**src/rtl/key_pkg.sv**
```systemverilog
// Shared types and default timing for the push-button conditioner.
// No logic; no latency.
// No flow control; constants only.
package key_pkg;

    // Per-channel debounce FSM states.
    typedef enum logic [1:0] {
        UP     = 2'd0,
        DEB_DN = 2'd1,
        DOWN   = 2'd2,
        DEB_UP = 2'd3
    } key_state_t;

    // Defaults for a 50 MHz board clock.
    localparam int DEF_NUM_KEYS        = 4;
    localparam int DEF_DEBOUNCE_CYCLES = 1_000_000;   // 20 ms
    localparam int DEF_HOLD_CYCLES     = 50_000_000;  // 1 s

endpackage

```
**src/rtl/key_debounce_ch.sv**
```systemverilog
// One key channel: 2-flop sync, debounce FSM, level/press/release/toggle/hold outputs.
// Latency: press/level 2+DEBOUNCE_CYCLES cycles after a stable raw edge; hold at press+HOLD_CYCLES-1.
// No backpressure; outputs are registered pulses/levels.
//
// Ports: clk, reset (async, active-high), key_n (raw, active-low),
//        key_level_n, key_press, key_release, key_toggle, key_hold.
module key_debounce_ch
    import key_pkg::*;
#(
    parameter int DEBOUNCE_CYCLES = DEF_DEBOUNCE_CYCLES,
    parameter int HOLD_CYCLES     = DEF_HOLD_CYCLES
) (
    input  logic clk,
    input  logic reset,
    input  logic key_n,
    output logic key_level_n,
    output logic key_press,
    output logic key_release,
    output logic key_toggle,
    output logic key_hold
);

    localparam int DW = $clog2(DEBOUNCE_CYCLES);
    localparam int HW = $clog2(HOLD_CYCLES);
    localparam logic [DW-1:0] DEB_LAST  = DW'(DEBOUNCE_CYCLES - 1);
    localparam logic [HW-1:0] HOLD_LAST = HW'(HOLD_CYCLES - 1);

    logic            sync1;
    logic            sync2;
    key_state_t      state;
    key_state_t      state_nxt;
    logic [DW-1:0]   deb_cnt;
    logic [DW-1:0]   deb_cnt_nxt;
    logic [HW-1:0]   hold_cnt;
    logic [HW-1:0]   hold_cnt_nxt;
    logic            hold_fired;
    logic            hold_fired_nxt;
    logic            press_nxt;
    logic            release_nxt;
    logic            hold_nxt;

    // Both sync flops reset to "released" so reset never looks like a press.
    always_ff @(posedge clk or posedge reset) begin
        if (reset) begin
            sync1 <= 1'b1;
            sync2 <= 1'b1;
        end else begin
            sync1 <= key_n;
            sync2 <= sync1;
        end
    end

    always_comb begin
        state_nxt      = state;
        deb_cnt_nxt    = deb_cnt;
        hold_cnt_nxt   = hold_cnt;
        hold_fired_nxt = hold_fired;
        press_nxt      = 1'b0;
        release_nxt    = 1'b0;
        hold_nxt       = 1'b0;

        // Hold timer runs while the key is logically down (including a pending
        // release) and stops once it has fired, so it never wraps.
        if ((state == DOWN || state == DEB_UP) && !hold_fired) begin
            hold_cnt_nxt = hold_cnt + 1'b1;
            if (hold_cnt_nxt == HOLD_LAST) begin
                hold_nxt       = 1'b1;
                hold_fired_nxt = 1'b1;
            end
        end

        // The first low sample counts as sample 0, so acceptance happens on the
        // DEBOUNCE_CYCLES-th consecutive stable sample.
        case (state)
            UP: begin
                if (!sync2) begin
                    state_nxt   = DEB_DN;
                    deb_cnt_nxt = '0;
                end
            end
            DEB_DN: begin
                if (sync2) begin
                    state_nxt   = UP;
                    deb_cnt_nxt = '0;
                end else begin
                    deb_cnt_nxt = deb_cnt + 1'b1;
                    if (deb_cnt_nxt == DEB_LAST) begin
                        state_nxt      = DOWN;
                        deb_cnt_nxt    = '0;
                        press_nxt      = 1'b1;
                        hold_cnt_nxt   = '0;
                        hold_fired_nxt = 1'b0;
                    end
                end
            end
            DOWN: begin
                if (sync2) begin
                    state_nxt   = DEB_UP;
                    deb_cnt_nxt = '0;
                end
            end
            DEB_UP: begin
                if (!sync2) begin
                    // Release bounce: hold timing continues uninterrupted.
                    state_nxt   = DOWN;
                    deb_cnt_nxt = '0;
                end else begin
                    deb_cnt_nxt = deb_cnt + 1'b1;
                    if (deb_cnt_nxt == DEB_LAST) begin
                        state_nxt      = UP;
                        deb_cnt_nxt    = '0;
                        release_nxt    = 1'b1;
                        hold_cnt_nxt   = '0;
                        hold_fired_nxt = 1'b0;
                    end
                end
            end
            default: begin
                state_nxt   = UP;
                deb_cnt_nxt = '0;
            end
        endcase
    end

    always_ff @(posedge clk or posedge reset) begin
        if (reset) begin
            state       <= UP;
            deb_cnt     <= '0;
            hold_cnt    <= '0;
            hold_fired  <= 1'b0;
            key_level_n <= 1'b1;
            key_press   <= 1'b0;
            key_release <= 1'b0;
            key_toggle  <= 1'b0;
            key_hold    <= 1'b0;
        end else begin
            state       <= state_nxt;
            deb_cnt     <= deb_cnt_nxt;
            hold_cnt    <= hold_cnt_nxt;
            hold_fired  <= hold_fired_nxt;
            key_level_n <= !(state_nxt == DOWN || state_nxt == DEB_UP);
            key_press   <= press_nxt;
            key_release <= release_nxt;
            key_toggle  <= key_toggle ^ press_nxt;
            key_hold    <= hold_nxt;
        end
    end

endmodule

```
**src/rtl/key_conditioner.sv**
```systemverilog
// Push-button front end: NUM_KEYS independent debounce channels for the stopwatch controls.
// Latency: 2+DEBOUNCE_CYCLES cycles from a stable raw edge to press/release; hold at press+HOLD_CYCLES-1.
// No backpressure; all outputs are registered levels or one-cycle pulses in the clk domain.
//
// Ports: clk, reset (async, active-high), key_n[NUM_KEYS] raw active-low keys;
//        key_level_n, key_press, key_release, key_toggle, key_hold per key.
// DEBOUNCE_CYCLES must be 2..2^24 and HOLD_CYCLES must exceed DEBOUNCE_CYCLES.
module key_conditioner
    import key_pkg::*;
#(
    parameter int NUM_KEYS        = DEF_NUM_KEYS,
    parameter int DEBOUNCE_CYCLES = DEF_DEBOUNCE_CYCLES,
    parameter int HOLD_CYCLES     = DEF_HOLD_CYCLES
) (
    input  logic                clk,
    input  logic                reset,
    input  logic [NUM_KEYS-1:0] key_n,
    output logic [NUM_KEYS-1:0] key_level_n,
    output logic [NUM_KEYS-1:0] key_press,
    output logic [NUM_KEYS-1:0] key_release,
    output logic [NUM_KEYS-1:0] key_toggle,
    output logic [NUM_KEYS-1:0] key_hold
);

    for (genvar i = 0; i < NUM_KEYS; i++) begin : g_ch
        key_debounce_ch #(
            .DEBOUNCE_CYCLES (DEBOUNCE_CYCLES),
            .HOLD_CYCLES     (HOLD_CYCLES)
        ) u_ch (
            .clk         (clk),
            .reset       (reset),
            .key_n       (key_n[i]),
            .key_level_n (key_level_n[i]),
            .key_press   (key_press[i]),
            .key_release (key_release[i]),
            .key_toggle  (key_toggle[i]),
            .key_hold    (key_hold[i])
        );
    end

endmodule

```
**config.mk**
```make
export PLATFORM = asap7
export DESIGN_NAME = key_conditioner
export DESIGN_NICKNAME = d
export VERILOG_FILES = /design/src/rtl/key_pkg.sv /design/src/rtl/key_debounce_ch.sv /design/src/rtl/key_conditioner.sv
export SDC_FILE = /design/constraint.sdc
export NUM_CORES = 1
export LEC_CHECK = 0
export ABC_AREA = 1
export ABC_CLOCK_PERIOD_IN_PS = 1250
export BUFFER_PORTS_ARGS = -buffer_cell BUFx2_ASAP7_75t_R
export CELL_PAD_IN_SITES_DETAIL_PLACEMENT = 0
export CELL_PAD_IN_SITES_GLOBAL_PLACEMENT = 1
export CORE_ASPECT_RATIO = 0.8
export CORE_MARGIN = 2.5
export CORE_UTILIZATION = 40
export CORNER = WC
export CTS_CLUSTER_SIZE = 24
export DETAILED_ROUTE_END_ITERATION = 10
export GPL_TIMING_DRIVEN = 0
export HOLD_SLACK_MARGIN = 8.0
export PLACE_DENSITY = 0.8
export SETUP_SLACK_MARGIN = 50.0
export SYNTH_ARGS = -nofsm -noshare
export SYNTH_HDL_FRONTEND = slang
export SYNTH_SLANG_ARGS = --single-unit
```
**constraint.sdc**
```tcl
# times in ps, capacitances in fF
create_clock -name clk -period 1250 [get_ports clk]
set_input_delay 0 -clock clk [delete_from_list [all_inputs] [get_ports clk]]
set_output_delay 0 -clock clk [all_outputs]
set_load 2 [all_outputs]
```
Yosys cells after proc, flatten, opt, wreduce, memory -nomap -nowiden
Cells that the tools add are included.
- register bits after elaboration: 224
- input bits: 6
- output and inout port bits: 20
- logic and storage cells: 244
- add/subtract/negate cells: 8
- eq/ne operators: 36
- muxes and demuxes: 124
- bitwise logic cells: 4
- reductions and logical operators: 28
- operators with widths (kind ; count):
    two-way mux 26 bit ; 16
    two-way mux 20 bit ; 20
    one-hot mux 20 bit (4 select lines) ; 4
    one-hot mux 26 bit (2 select lines) ; 4
    adder 26 x 1 -> 26 bit (second input constant) ; 4
    equality test 26 bit (second input constant) ; 4
    adder 20 x 1 -> 20 bit (second input constant) ; 4
    equality test 20 bit (second input constant) ; 4
    two-way mux 1 bit ; 48
    two-way mux 2 bit ; 24
    equality test 2 bit (second input constant) ; 16
    one-hot mux 2 bit (4 select lines) ; 4
    equality test 2 x 1 -> 1 bit (second input constant) ; 4
    logical NOT 1 bit ; 8
    logical NOT 2 bit ; 4
    logical OR 1 bit ; 8
    != test 2 x 1 -> 1 bit (second input constant) ; 4
    != test 2 bit (second input constant) ; 4
    one-hot mux 1 bit (2 select lines) ; 4
    AND reduction 2 bit ; 4
    logical AND 1 bit ; 4
    bitwise XOR 1 bit ; 4

Depth between registers and ports, before layout
Gate-level depths: netlist of run 1.
- word-level depth: 8
- depth in mapped cells: 14
- depth with buffers taken out: 14

Modules after synthesis
A second synthesis of run 1 with hierarchy kept.
- cell total of the unflattened synthesis: 1968
- area, all modules: 256.156 sq um
- modules (own cells, without submodules) (module ; times used ; cells each ; area each (sq um) ; sequential area each (sq um)):
    key_debounce_ch at g_ch[1].u_ch ... ; 2 ; 475 ; 62.548 ; 21.228
    key_debounce_ch at g_ch[3].u_ch ; 1 ; 534 ; 68.453 ; 21.228
    key_debounce_ch at g_ch[0].u_ch ; 1 ; 484 ; 62.607 ; 21.228

Worst setup path after synthesis of run 1
Ideal clock, no wire load.
- kind: register to register
- start: reg g_ch[3].u_ch.deb_cnt[0]
- end: reg g_ch[3].u_ch.deb_cnt[0]
- setup time: 38.9 ps
- data arrival time: 564.9 ps
- required time: 1211.1 ps
- path slack: 646.2 ps
- cell stages (with the launch flop): 14
- path buffers: 2
- period minus slack after synthesis: 603.8 ps
- cell sequence: DFFASRHQNx1 NOR2x2 NAND2x2 NOR2x2 XOR2x2 INVx1 NAND2x1 NOR2x1 NAND2x1 NOR2x1 AO21x1 BUFx6f BUFx12f AOI21x1
- cells in the longest elaborated chain, start to end: 5
- elaborated cells between the ends (all ways): 6
- classes of those cells: add/sub (1); eq/ne (1); mux (4)
- RTL lines (item ; RTL line ; RTL):
    start: declaration ; key_debounce_ch.sv:32 ; logic [DW-1:0] deb_cnt;
    start signal: assignment ; key_debounce_ch.sv:138 ; deb_cnt <= deb_cnt_nxt;
    adder 20 x 1 -> 20 bit * ; key_debounce_ch.sv:86, key_debounce_ch.sv:108 ;
    equality test 20 bit ; key_debounce_ch.sv:87, key_debounce_ch.sv:109 ;
    two-way mux 20 bit * ; key_debounce_ch.sv:87, key_debounce_ch.sv:109 ;
    two-way mux 20 bit (on tied branches) ; key_debounce_ch.sv:103, key_debounce_ch.sv:82 ;
    one-hot mux 20 bit (4 select lines) * ; key_debounce_ch.sv:74 ; case (state)
Every way passes the cells marked *; elsewhere a longest branch is shown, timed or not.
A chain may end at the register's enable or synchronous reset.

Worst setup path in the final report of run 1
- start: reg g_ch[2].u_ch.deb_cnt[0]
- end: reg g_ch[2].u_ch.hold_cnt[12]
- cells in the longest elaborated chain, start to end: 5
- elaborated cells between the ends (all ways): 6
- classes of those cells: add/sub (1); eq/ne (1); mux (4)
- RTL lines (item ; RTL line ; RTL):
    start: declaration ; key_debounce_ch.sv:32 ;
    start signal: assignment ; key_debounce_ch.sv:138 ;
    adder 20 x 1 -> 20 bit * ; key_debounce_ch.sv:86, key_debounce_ch.sv:108 ;
    equality test 20 bit * ; key_debounce_ch.sv:87, key_debounce_ch.sv:109 ;
    two-way mux 26 bit * ; key_debounce_ch.sv:87, key_debounce_ch.sv:109 ;
    two-way mux 26 bit (on tied branches) ; key_debounce_ch.sv:103, key_debounce_ch.sv:82 ;
    one-hot mux 26 bit (2 select lines) * ; key_debounce_ch.sv:74 ;
    named net g_ch[2].u_ch.hold_cnt_nxt[12] ; key_debounce_ch.sv:35 ; logic [HW-1:0] hold_cnt_nxt;
    end signal: assignment ; key_debounce_ch.sv:139 ; hold_cnt <= hold_cnt_nxt;
    end: declaration ; key_debounce_ch.sv:34 ; logic [HW-1:0] hold_cnt;
Mark *: on every way through the listed nets, which the timed path passes. The rest lies on a longest branch.

==> results.ini, run 1 <==
[global_routing]
grt_pass1_vias = 13900
grt_max_degree = 55
grt_pass1_wl_um = 6580
gr-total-overflow = 0
track_usage_pct = 5.52

[min_path]
hold_path_class = input pin to flop
worstHoldStart = key_n[1]
holdPathEnd = g_ch[1].u_ch.sync1
holdPathStages = 7

[route]
drtIter0Drc = 326
totalWireLength_um = 3900
viasPerCell = 6.51
wl_per_cell_um = 1.72
drt_pass1_iterations = 4
drtAntennaViolNets = 0
drcViolationCount = 0
route.vias.total = 14800

[clocking]
cts_setup_buffers = 0
cts_resized = 0
cts.path.max_buffers = 3
clkTransAtPathRegs_ps = 22
ctsHoldBuffers = 29
h-tree-depth = 1
cts_tree = done
clk_latency_ps = 126
cts-root-buf = BUFx8
cts_buffers = 16
clock_sinks = 224

[critical_path]
cp_slowest_stage_delay_ps = 123
crit_chain = NOR2x2, NAND2x2, NOR2x2, NAND2x2, NOR2x1, NAND2x1, OAI21x1, NAND2x1, INVx1, AND2x2, AND3x1, BUFx6f, BUFx6f, NOR2x2
worstReg2RegEnd = g_ch[2].u_ch.hold_cnt[12]
cpMostUsedCell = NOR2x2
cp_slowest_cell = DFFASRHQNx1
regToRegStartpoint = g_ch[2].u_ch.deb_cnt[0]
required_ps = 1334
path_class = flop to flop
r2r_cells = 14
start_kind = flop
arrival_ps = 739
r2r_slack_ps = 595
cp_max_fo = 10
end_kind = flop

[cells_and_area]
diodes = 0
syn2layout_area_growth_pct = 12.0
drive_gt1_share_pct = 21.7
nNetsFinal = 2068
final_util_pct = 45.5
final_area_sq_um = 262
instances_no_fill = 2270

[logic_synthesis]
async_flop_share_pct = 100
synth_area_leader_cell = DFFASRHQNx1
ys_types = 38
synth_top_area_share_pct = 36.3
synth_seq_area_share_pct = 36.3
synth_common_cells = NOR2x1 (273), INVx1 (247), DFFASRHQNx1 (224)
syn_inst = 1763
synthTopCellsByArea = DFFASRHQNx1 (36%), NOR2x1 (10%), NAND2x1 (7.7%), XOR2x2 (7.0%), OAI21x1 (5.5%)
synthFlopType = DFFASRHQNx1
synth_area_sq_um = 234
synth_seq_cells = 224
ys_warn_count = 1
postSynthAreaPerCell_sq_um = 0.133
synth.most_common_cell = NOR2x1

[die]
die_h_um = 26.6
ios = 26
core_sq_um = 576
initial_utilization_pct = 40.7
die_area_sq_um = 854
rows = 79
die_width_um = 32.1

[sta]
rsz0062_at_grt = no
drv_slew = 0
hold_viol_final = 0
setup_viol = 0
timing.slew.headroom_pct = 30.9
setup_tns_ps = 0
fin_crit_sh_pct = 52.4
clock.fmax_mhz = 1530
period_needed_ps = 655
worstMarginPinSlew_ps = 221
fin_skew_ps = 14.2

[pwr]
pwr_density_cell_nw_per_um2 = 1050
power_mw = 0.276
leakage_nw = 3010
vdd_drop_max_uv = 839

[placement]
place_congestion = 0.560
portBuffers = 25
post_dp_cell_area_sq_um = 253
dp_cells = 2213
dp_hpwl_um = 2930

[status]
status = complete, no violations

[flow_run]
cap_violations = 0

power breakdown:
part / internal (mW) / leakage (nW) / switching [mW]
clock: 0.0784 / 134 / 0.0629
sequential: 0.0990 / 417 / 0.00482
combinational: 0.0103 / 2450 / 0.0175
total: 0.188 / 3010 / 0.0852
how the worst max path moves through the flow:
stage | start | end | slack [ps] | cells after the start
5_1_grt | g_ch[2].u_ch.deb_cnt[0] | g_ch[2].u_ch.hold_cnt[12] | 564 | 14
2_1_floorplan | reset | g_ch[0].u_ch.key_level_n | 554 | 1
3_5_place_dp | g_ch[3].u_ch.deb_cnt[0] | g_ch[3].u_ch.deb_cnt[7] | 604 | 13
6_report | g_ch[2].u_ch.deb_cnt[0] | g_ch[2].u_ch.hold_cnt[12] | 595 | 14
4_1_cts | g_ch[2].u_ch.deb_cnt[0] | g_ch[2].u_ch.hold_cnt[12] | 599 | 14
3_3_place_gp | reset | g_ch[3].u_ch.sync1 | 276 | 2
cells in the final DEF (no fill, tap or decap), drive strengths merged, types with 20 or more instances in the layout:
master / n
OA21: 26
AND3: 56
AOI21: 39
NAND3: 62
XOR2: 102
AND2: 74
TIEHI: 224
NOR3: 39
DFFASRHQN: 224
OAI21: 110
NOR2: 328
AO21: 88
OR3: 20
INV: 254
BUF: 147
NAND2: 219
cell families after synthesis:
group | count (synthesis) | synth area share (%)
flip-flops | 224 | 36.3
other | 1 | 0.0187
AND/OR/NAND/NOR | 841 | 36.6
XOR/XNOR | 112 | 7.67
AO/OA/AOI/OAI | 268 | 12.1
buffers and inverters | 317 | 7.27
layer usage:
layer	GRT usage (%)	up-vias	wire (um)
M1	-	5875	-
M2	14.4	8391	1770
M3	10.8	449	1840
M4	0.969	53	223
M5	0.660	2	60
M6	0	0	1
M7	0	-	0
cell type report:
cell class	count	area (sq um)
plain buffers	64	5.88
clock buffers	25	5.92
clock inverters	3	0.875
fillers	2912	314
inverters	253	11.2
multi-input cells	1221	132
flip-flops and latches	224	84.9
well taps	198	5.77
tie cells	224	9.80
repair buffers	58	5.69
sequential cells by signal, indices dropped and copies added (netlist names):
name / cells
g_ch.u_ch.state: 8
g_ch.u_ch.key_release: 4
g_ch.u_ch.key_press: 4
g_ch.u_ch.key_level_n: 4
g_ch.u_ch.hold_fired: 4
g_ch.u_ch.sync2: 4
g_ch.u_ch.hold_cnt: 104
g_ch.u_ch.deb_cnt: 80
g_ch.u_ch.sync1: 4
g_ch.u_ch.key_hold: 4
g_ch.u_ch.key_toggle: 4
critical path: cells and delay by family, from the launching register on:
kind | cells | cell delay, ps
simple gates | 10 | 360
buf+inv | 3 | 99
compound gates | 1 | 18
flops | 1 | 123
metrics by stage:
step / hold slack (ps) / setup WS, ps
after floorplan: -18.9 / 554
after global placement: 7.27 / 276
after detailed placement: 6.99 / 604
after CTS: 24.6 / 599
after global routing: 25.8 / 564
final: 30.6 / 595
Note: power is estimated with default switching activity, not from simulation.
==> inputs of run 2 (changes only) <==
ABC_CLOCK_PERIOD_IN_PS = 550   (was 1250)
clock period = 550 ps   (was 1250 ps; I/O delays follow)
==> results.ini, run 2 (same netlist as run 1, synthesis figures left out) <==
[pwr]
vdd_drop_max_uv = 2010
p_switching_mw = 0.190
p_int_mw = 0.406
power_frac_seq_pct = 38.7
leakage_nw = 3740
clkPwrFrac_pct = 47.6
pwr-share-comb_pct = 13.7
pwr_density_cell_nw_per_um2 = 2090
switching_share_pct = 31.7

[sta]
rsz0062_at_grt = yes
drv_slew = 0
fin_skew_ps = 11.3
worst_slack_ps = -10.8
clock.fmax_mhz = 1780
worstMarginPinSlew_ps = 169
hold_viol_final = 0
timing.slew.headroom_pct = 47.1
fin_crit_sh_pct = 102
setup_viol = 53
period_needed_ps = 561

[global_routing]
grt_max_degree = 86
grt_pass1_vias = 14800
track_usage_pct = 5.92
gr-total-overflow = 0
grt_pass1_wl_um = 7030

[route]
viasPerCell = 6.40
drt_pass1_iterations = 4
route.vias.total = 15800
totalWireLength_um = 4270
drcViolationCount = 0
drtIter0Drc = 266
wl_per_cell_um = 1.72
drtAntennaViolNets = 0

[cells_and_area]
regMostFlops = g_ch.u_ch.hold_cnt
diodes = 0
nNetsFinal = 2275
drive_gt1_share_pct = 33.2
largest_reg_flops = 104
final_util_pct = 49.9
multi_input_area_sq_um = 138
syn2layout_area_growth_pct = 22.8
layout.area.seq_sq_um = 84.9
top_regs = g_ch.u_ch.hold_cnt x104, g_ch.u_ch.deb_cnt x80, g_ch.u_ch.state x8
layout_common_cells = BUFx2 (233), INVx1 (232), NOR2x1 (230)
layout_commonest_cell = BUFx2
num-fill-cells = 2876

[clocking]
h-tree-depth = 1
clkTransAtPathRegs_ps = 22
cts_buffers = 15
cts-root-buf = BUFx8
clock_sinks = 224
cts.path.max_buffers = 3
clk_latency_ps = 119
cts_tree = done

[critical_path]
arrival_ps = 641
end_kind = flop
required_ps = 630
path_class = flop to flop
start_kind = flop
cp_max_fo = 8

[die]
die_h_um = 26.6
ios = 26
core_sq_um = 576
die_area_sq_um = 854
rows = 79
die_width_um = 32.1
initial_utilization_pct = 40.7

[placement]
portBuffers = 25
dp_hpwl_um = 2860
place_congestion = 0.562
pre_cts_slack_ps = -89.8

[flow_run]
cap_violations = 0

[min_path]
hold_path_class = input pin to async pin

[status]
violations = negative setup slack
status = finished with violations

run 2: changes by cell type in the layout (fill, tap and decap cells not counted), sizes merged:
cell,delta
CKINVDC,-2
BUF,+202
INV,+5
run 2: power groups by stage:
stage | combinational [mW] | clock, mW | sequential [mW]
3_5_place_dp | 0.0626 | 0 | 0.242
6_report | 0.0820 | 0.286 | 0.232
3_3_place_gp | 0.0601 | 0 | 0.241
4_1_cts | 0.0813 | 0.293 | 0.232
2_1_floorplan | 0.0550 | 0 | 0.241
5_1_grt | 0.0866 | 0.304 | 0.232
run 2: critical path: stages (launching register included):
cell	delay (ps)
DFFASRHQNx1	98
NOR2x2	31
NAND2x2	29
NOR2x2	35
BUFx3	38
AOI21x1	19
NOR2x1	25
NAND2x1	27
INVx1	20
NAND3x1	31
NOR3x1	33
AND3x4	52
BUFx12f	32
BUFx12f	31
NOR2x2	14
run 2: repair_timing:
| item | 4_1_cts | 5_1_grt |
|---|---|---|
| hold endpoints to repair | 155 | 0 |
| setup buffers | 146 | 51 |
| hold buffers | 28 | 0 |
| gates cloned | 13 | 1 |
| endpoints found under the setup margin | 213 | 215 |
| pin swaps | 74 | 99 |
run 2: path summary, 6_finish.rpt:
check	slack (ps)	endpoint	cells past startpoint	startpoint
hold reg to reg	64	g_ch[2].u_ch.sync2	1	g_ch[2].u_ch.sync1
hold / removal	12	g_ch[3].u_ch.key_press	6	reset
min in group clk	40	g_ch[0].u_ch.sync1	7	key_n[0]
max in group asynchronous	328	g_ch[0].u_ch.sync2	7	reset
setup / recovery	-11	g_ch[2].u_ch.hold_cnt[13]	14	g_ch[2].u_ch.deb_cnt[0]
setup reg to reg	-11	g_ch[2].u_ch.hold_cnt[13]	14	g_ch[2].u_ch.deb_cnt[0]
run 2: layout make-up:
| class | instances | share of cell area, % |
|---|---|---|
| Multi-Input combinational cell | 1221 | 48.1 |
| Sequential cell | 224 | 29.5 |
| Timing Repair Buffer | 266 | 8.55 |
| Inverter | 253 | 4.03 |
| Tie cell | 224 | 3.41 |
| Buffer | 64 | 2.45 |
| Tap cell | 198 | 2.01 |
| Clock buffer | 19 | 1.71 |
| Clock inverter | 6 | 0.162 |
run 2: routing by layer:
metal  global-route usage [%]  up-vias  wire, um
M6                          0        0         0
M3                       12.0      560      2080
M5                      0.684        0        57
M2                       15.0     8966      1860
M1                          -     6274         -
M7                          0        -         0
M4                      0.991       48       270
run 2: metrics by stage:
stage          power, mW  instances  hold WS [ps]  TNS [ps]  cell area [sq um]
2_1_floorplan      0.296       1986         -18.9     -2534                247
3_3_place_gp       0.302       2209          6.98     -9866                254
3_5_place_dp       0.304       2211          6.96     -9470                255
4_1_cts            0.606       2423          10.1     -55.6                281
5_1_grt            0.623       2475          9.11     -3144                288
6_report           0.600       2475          12.0      -248                288
==> inputs of run 3 (changes only) <==
BUFFER_PORTS_ARGS = unset   (was -buffer_cell BUFx2_ASAP7_75t_R)
CORE_MARGIN = unset   (was 2.5)
DONT_BUFFER_PORTS = 1   (was unset)
PLACE_DENSITY = 0.79   (was 0.8)
==> results.ini, run 3 (same netlist as run 1, synthesis figures left out) <==
[pwr]
vdd_drop_max_uv = 1890
clkPwrFrac_pct = 50.1
leakage_nw = 3620
p_switching_mw = 0.206
p_int_mw = 0.421
power_mw = 0.630
pwr-share-comb_pct = 13.1
pwr_density_cell_nw_per_um2 = 2220
power_frac_seq_pct = 36.8
switching_share_pct = 32.7

[clocking]
cts_tree = done
clk_latency_ps = 122
cts_buffers = 16
h-tree-depth = 1
clock_sinks = 224
clkTransAtPathRegs_ps = 24
cts-root-buf = BUFx8
cts.path.max_buffers = 3

[route]
wl_m3_um = 2070
wl_m4_um = 219
totalWireLength_um = 4220
drcViolationCount = 0
wl_per_cell_um = 1.72
m2Wirelength_um = 1860
drtIter0Drc = 260
drtAntennaViolNets = 0
drt_pass1_iterations = 4
viasPerCell = 6.33
route.vias.total = 15500

[critical_path]
r2r_cells = 12
end_kind = flop
cp_slowest_stage_delay_ps = 99
start_kind = flop
path_class = flop to flop
regToRegStartpoint = g_ch[3].u_ch.deb_cnt[3]
required_ps = 640
arrival_ps = 644
worstReg2RegEnd = g_ch[3].u_ch.hold_cnt[9]
cp_slowest_cell = DFFASRHQNx1
r2r_slack_ps = -4
cp_max_fo = 10
crit_chain = NOR2x1, NAND2x2, BUFx6f, NOR3x2, NAND2x1, XOR2x2, AND2x4, AND2x4, NAND2x2, NOR2x2, BUFx12f, NOR2x2

[die]
rows = 79
ios = 26
die_h_um = 23.6
die_area_sq_um = 687
die_width_um = 29.1
core_sq_um = 576
initial_utilization_pct = 40.7

[cells_and_area]
layout_common_cells = NOR2x1 (241), INVx1 (232), DFFASRHQNx1 (224), TIEHIx1 (224), BUFx2 (221)
regMostFlops = g_ch.u_ch.hold_cnt
nNetsFinal = 2253
diodes = 0
layout.area.seq_sq_um = 84.9
syn2layout_area_growth_pct = 21.3
largest_reg_flops = 104
drive_gt1_share_pct = 31.8
layout_commonest_cell = NOR2x1
final_area_sq_um = 284
multi_input_area_sq_um = 137
num-fill-cells = 2947
top_regs = g_ch.u_ch.hold_cnt x104, g_ch.u_ch.deb_cnt x80, g_ch.u_ch.state x8

[flow_run]
cap_violations = 0

[sta]
fin_skew_ps = 10.9
timing.slew.headroom_pct = 34.8
fin_crit_sh_pct = 101
drv_slew = 0
setup_viol = 27
worstMarginPinSlew_ps = 209
setup_tns_ps = -35.7
period_needed_ps = 554
rsz0062_at_grt = yes
hold_viol_final = 0
whs_ps = 24.6
worst_slack_ps = -4.07
clock.fmax_mhz = 1800

[min_path]
hold_path_class = input pin to async pin

[global_routing]
track_usage_pct = 7.38
grt_pass1_wl_um = 6900
grt_max_degree = 86
grt_pass1_vias = 14400
gr-total-overflow = 0
gr-usage-m2_pct = 19.3
busiest_layer = M2
use_m4_pct = 1.09
grt_util_m3_pct = 14.7

[placement]
pre_cts_slack_ps = -97.1
portBuffers = 0
post_dp_cell_area_sq_um = 253
place_congestion = 0.548
dp_hpwl_um = 2830

[status]
violations = negative setup slack
status = finished with violations

==> run 3: timing repair <==
action                                  CTS  global route
gates cloned                             13             2
hold buffers                             33             0
endpoints found under the setup margin  215           215
pin swaps                                96            77
endpoints found under the hold margin   228             0
setup buffers                           129            64
==> run 3: worst max-delay path by stage <==
stage / startpoint / end / cells past startpoint
2_1_floorplan: g_ch[3].u_ch.deb_cnt[0] / g_ch[3].u_ch.deb_cnt[0] / 13
3_3_place_gp: g_ch[3].u_ch.deb_cnt[0] / g_ch[3].u_ch.hold_fired / 13
3_5_place_dp: g_ch[3].u_ch.deb_cnt[0] / g_ch[3].u_ch.hold_fired / 13
4_1_cts: g_ch[2].u_ch.deb_cnt[6] / g_ch[2].u_ch.hold_fired / 14
5_1_grt: g_ch[1].u_ch.deb_cnt[5] / g_ch[1].u_ch.hold_fired / 12
6_report: g_ch[3].u_ch.deb_cnt[3] / g_ch[3].u_ch.hold_cnt[9] / 12
==> run 3: cell type report <==
class | count | area share [%]
Sequential cell | 224 | 29.9
Multi-Input combinational cell | 1222 | 48.3
Clock buffer | 18 | 1.83
Clock inverter | 10 | 0.354
Timing Repair Buffer | 242 | 7.65
Inverter | 253 | 4.07
Tap cell | 198 | 2.03
Tie cell | 224 | 3.45
Buffer | 64 | 2.44
==> run 3: power by group through the flow <==
stage / Combinational (mW) / Sequential (mW) / Clock, mW
2_1_floorplan: 0.0550 / 0.241 / 0
4_1_cts: 0.0810 / 0.232 / 0.322
3_5_place_dp: 0.0619 / 0.242 / 0
6_report: 0.0825 / 0.232 / 0.315
3_3_place_gp: 0.0595 / 0.241 / 0
5_1_grt: 0.0873 / 0.232 / 0.335
==> run 3: worst max-delay path: cells and delay by family (launching register included) <==
kind,cells,cell delay (ps)
XOR/XNOR,1,56
buffers and inverters,2,81
flip-flops,1,99
AND/OR/NAND/NOR,9,274
==> run 3: metal layers <==
layer	vias up	part of all wire (%)
M1	6235	-
M2	8794	44
M3	456	49
M4	50	5.2
M5	0	1.7
M6	0	0
M7	-	0
==> run 3: metrics by stage <==
step	cells	utilization, %
floorplan	1986	-
global placement	2184	43.8
detailed placement	2186	44.0
CTS	2389	48.2
global route	2455	49.3
finish	2455	49.3
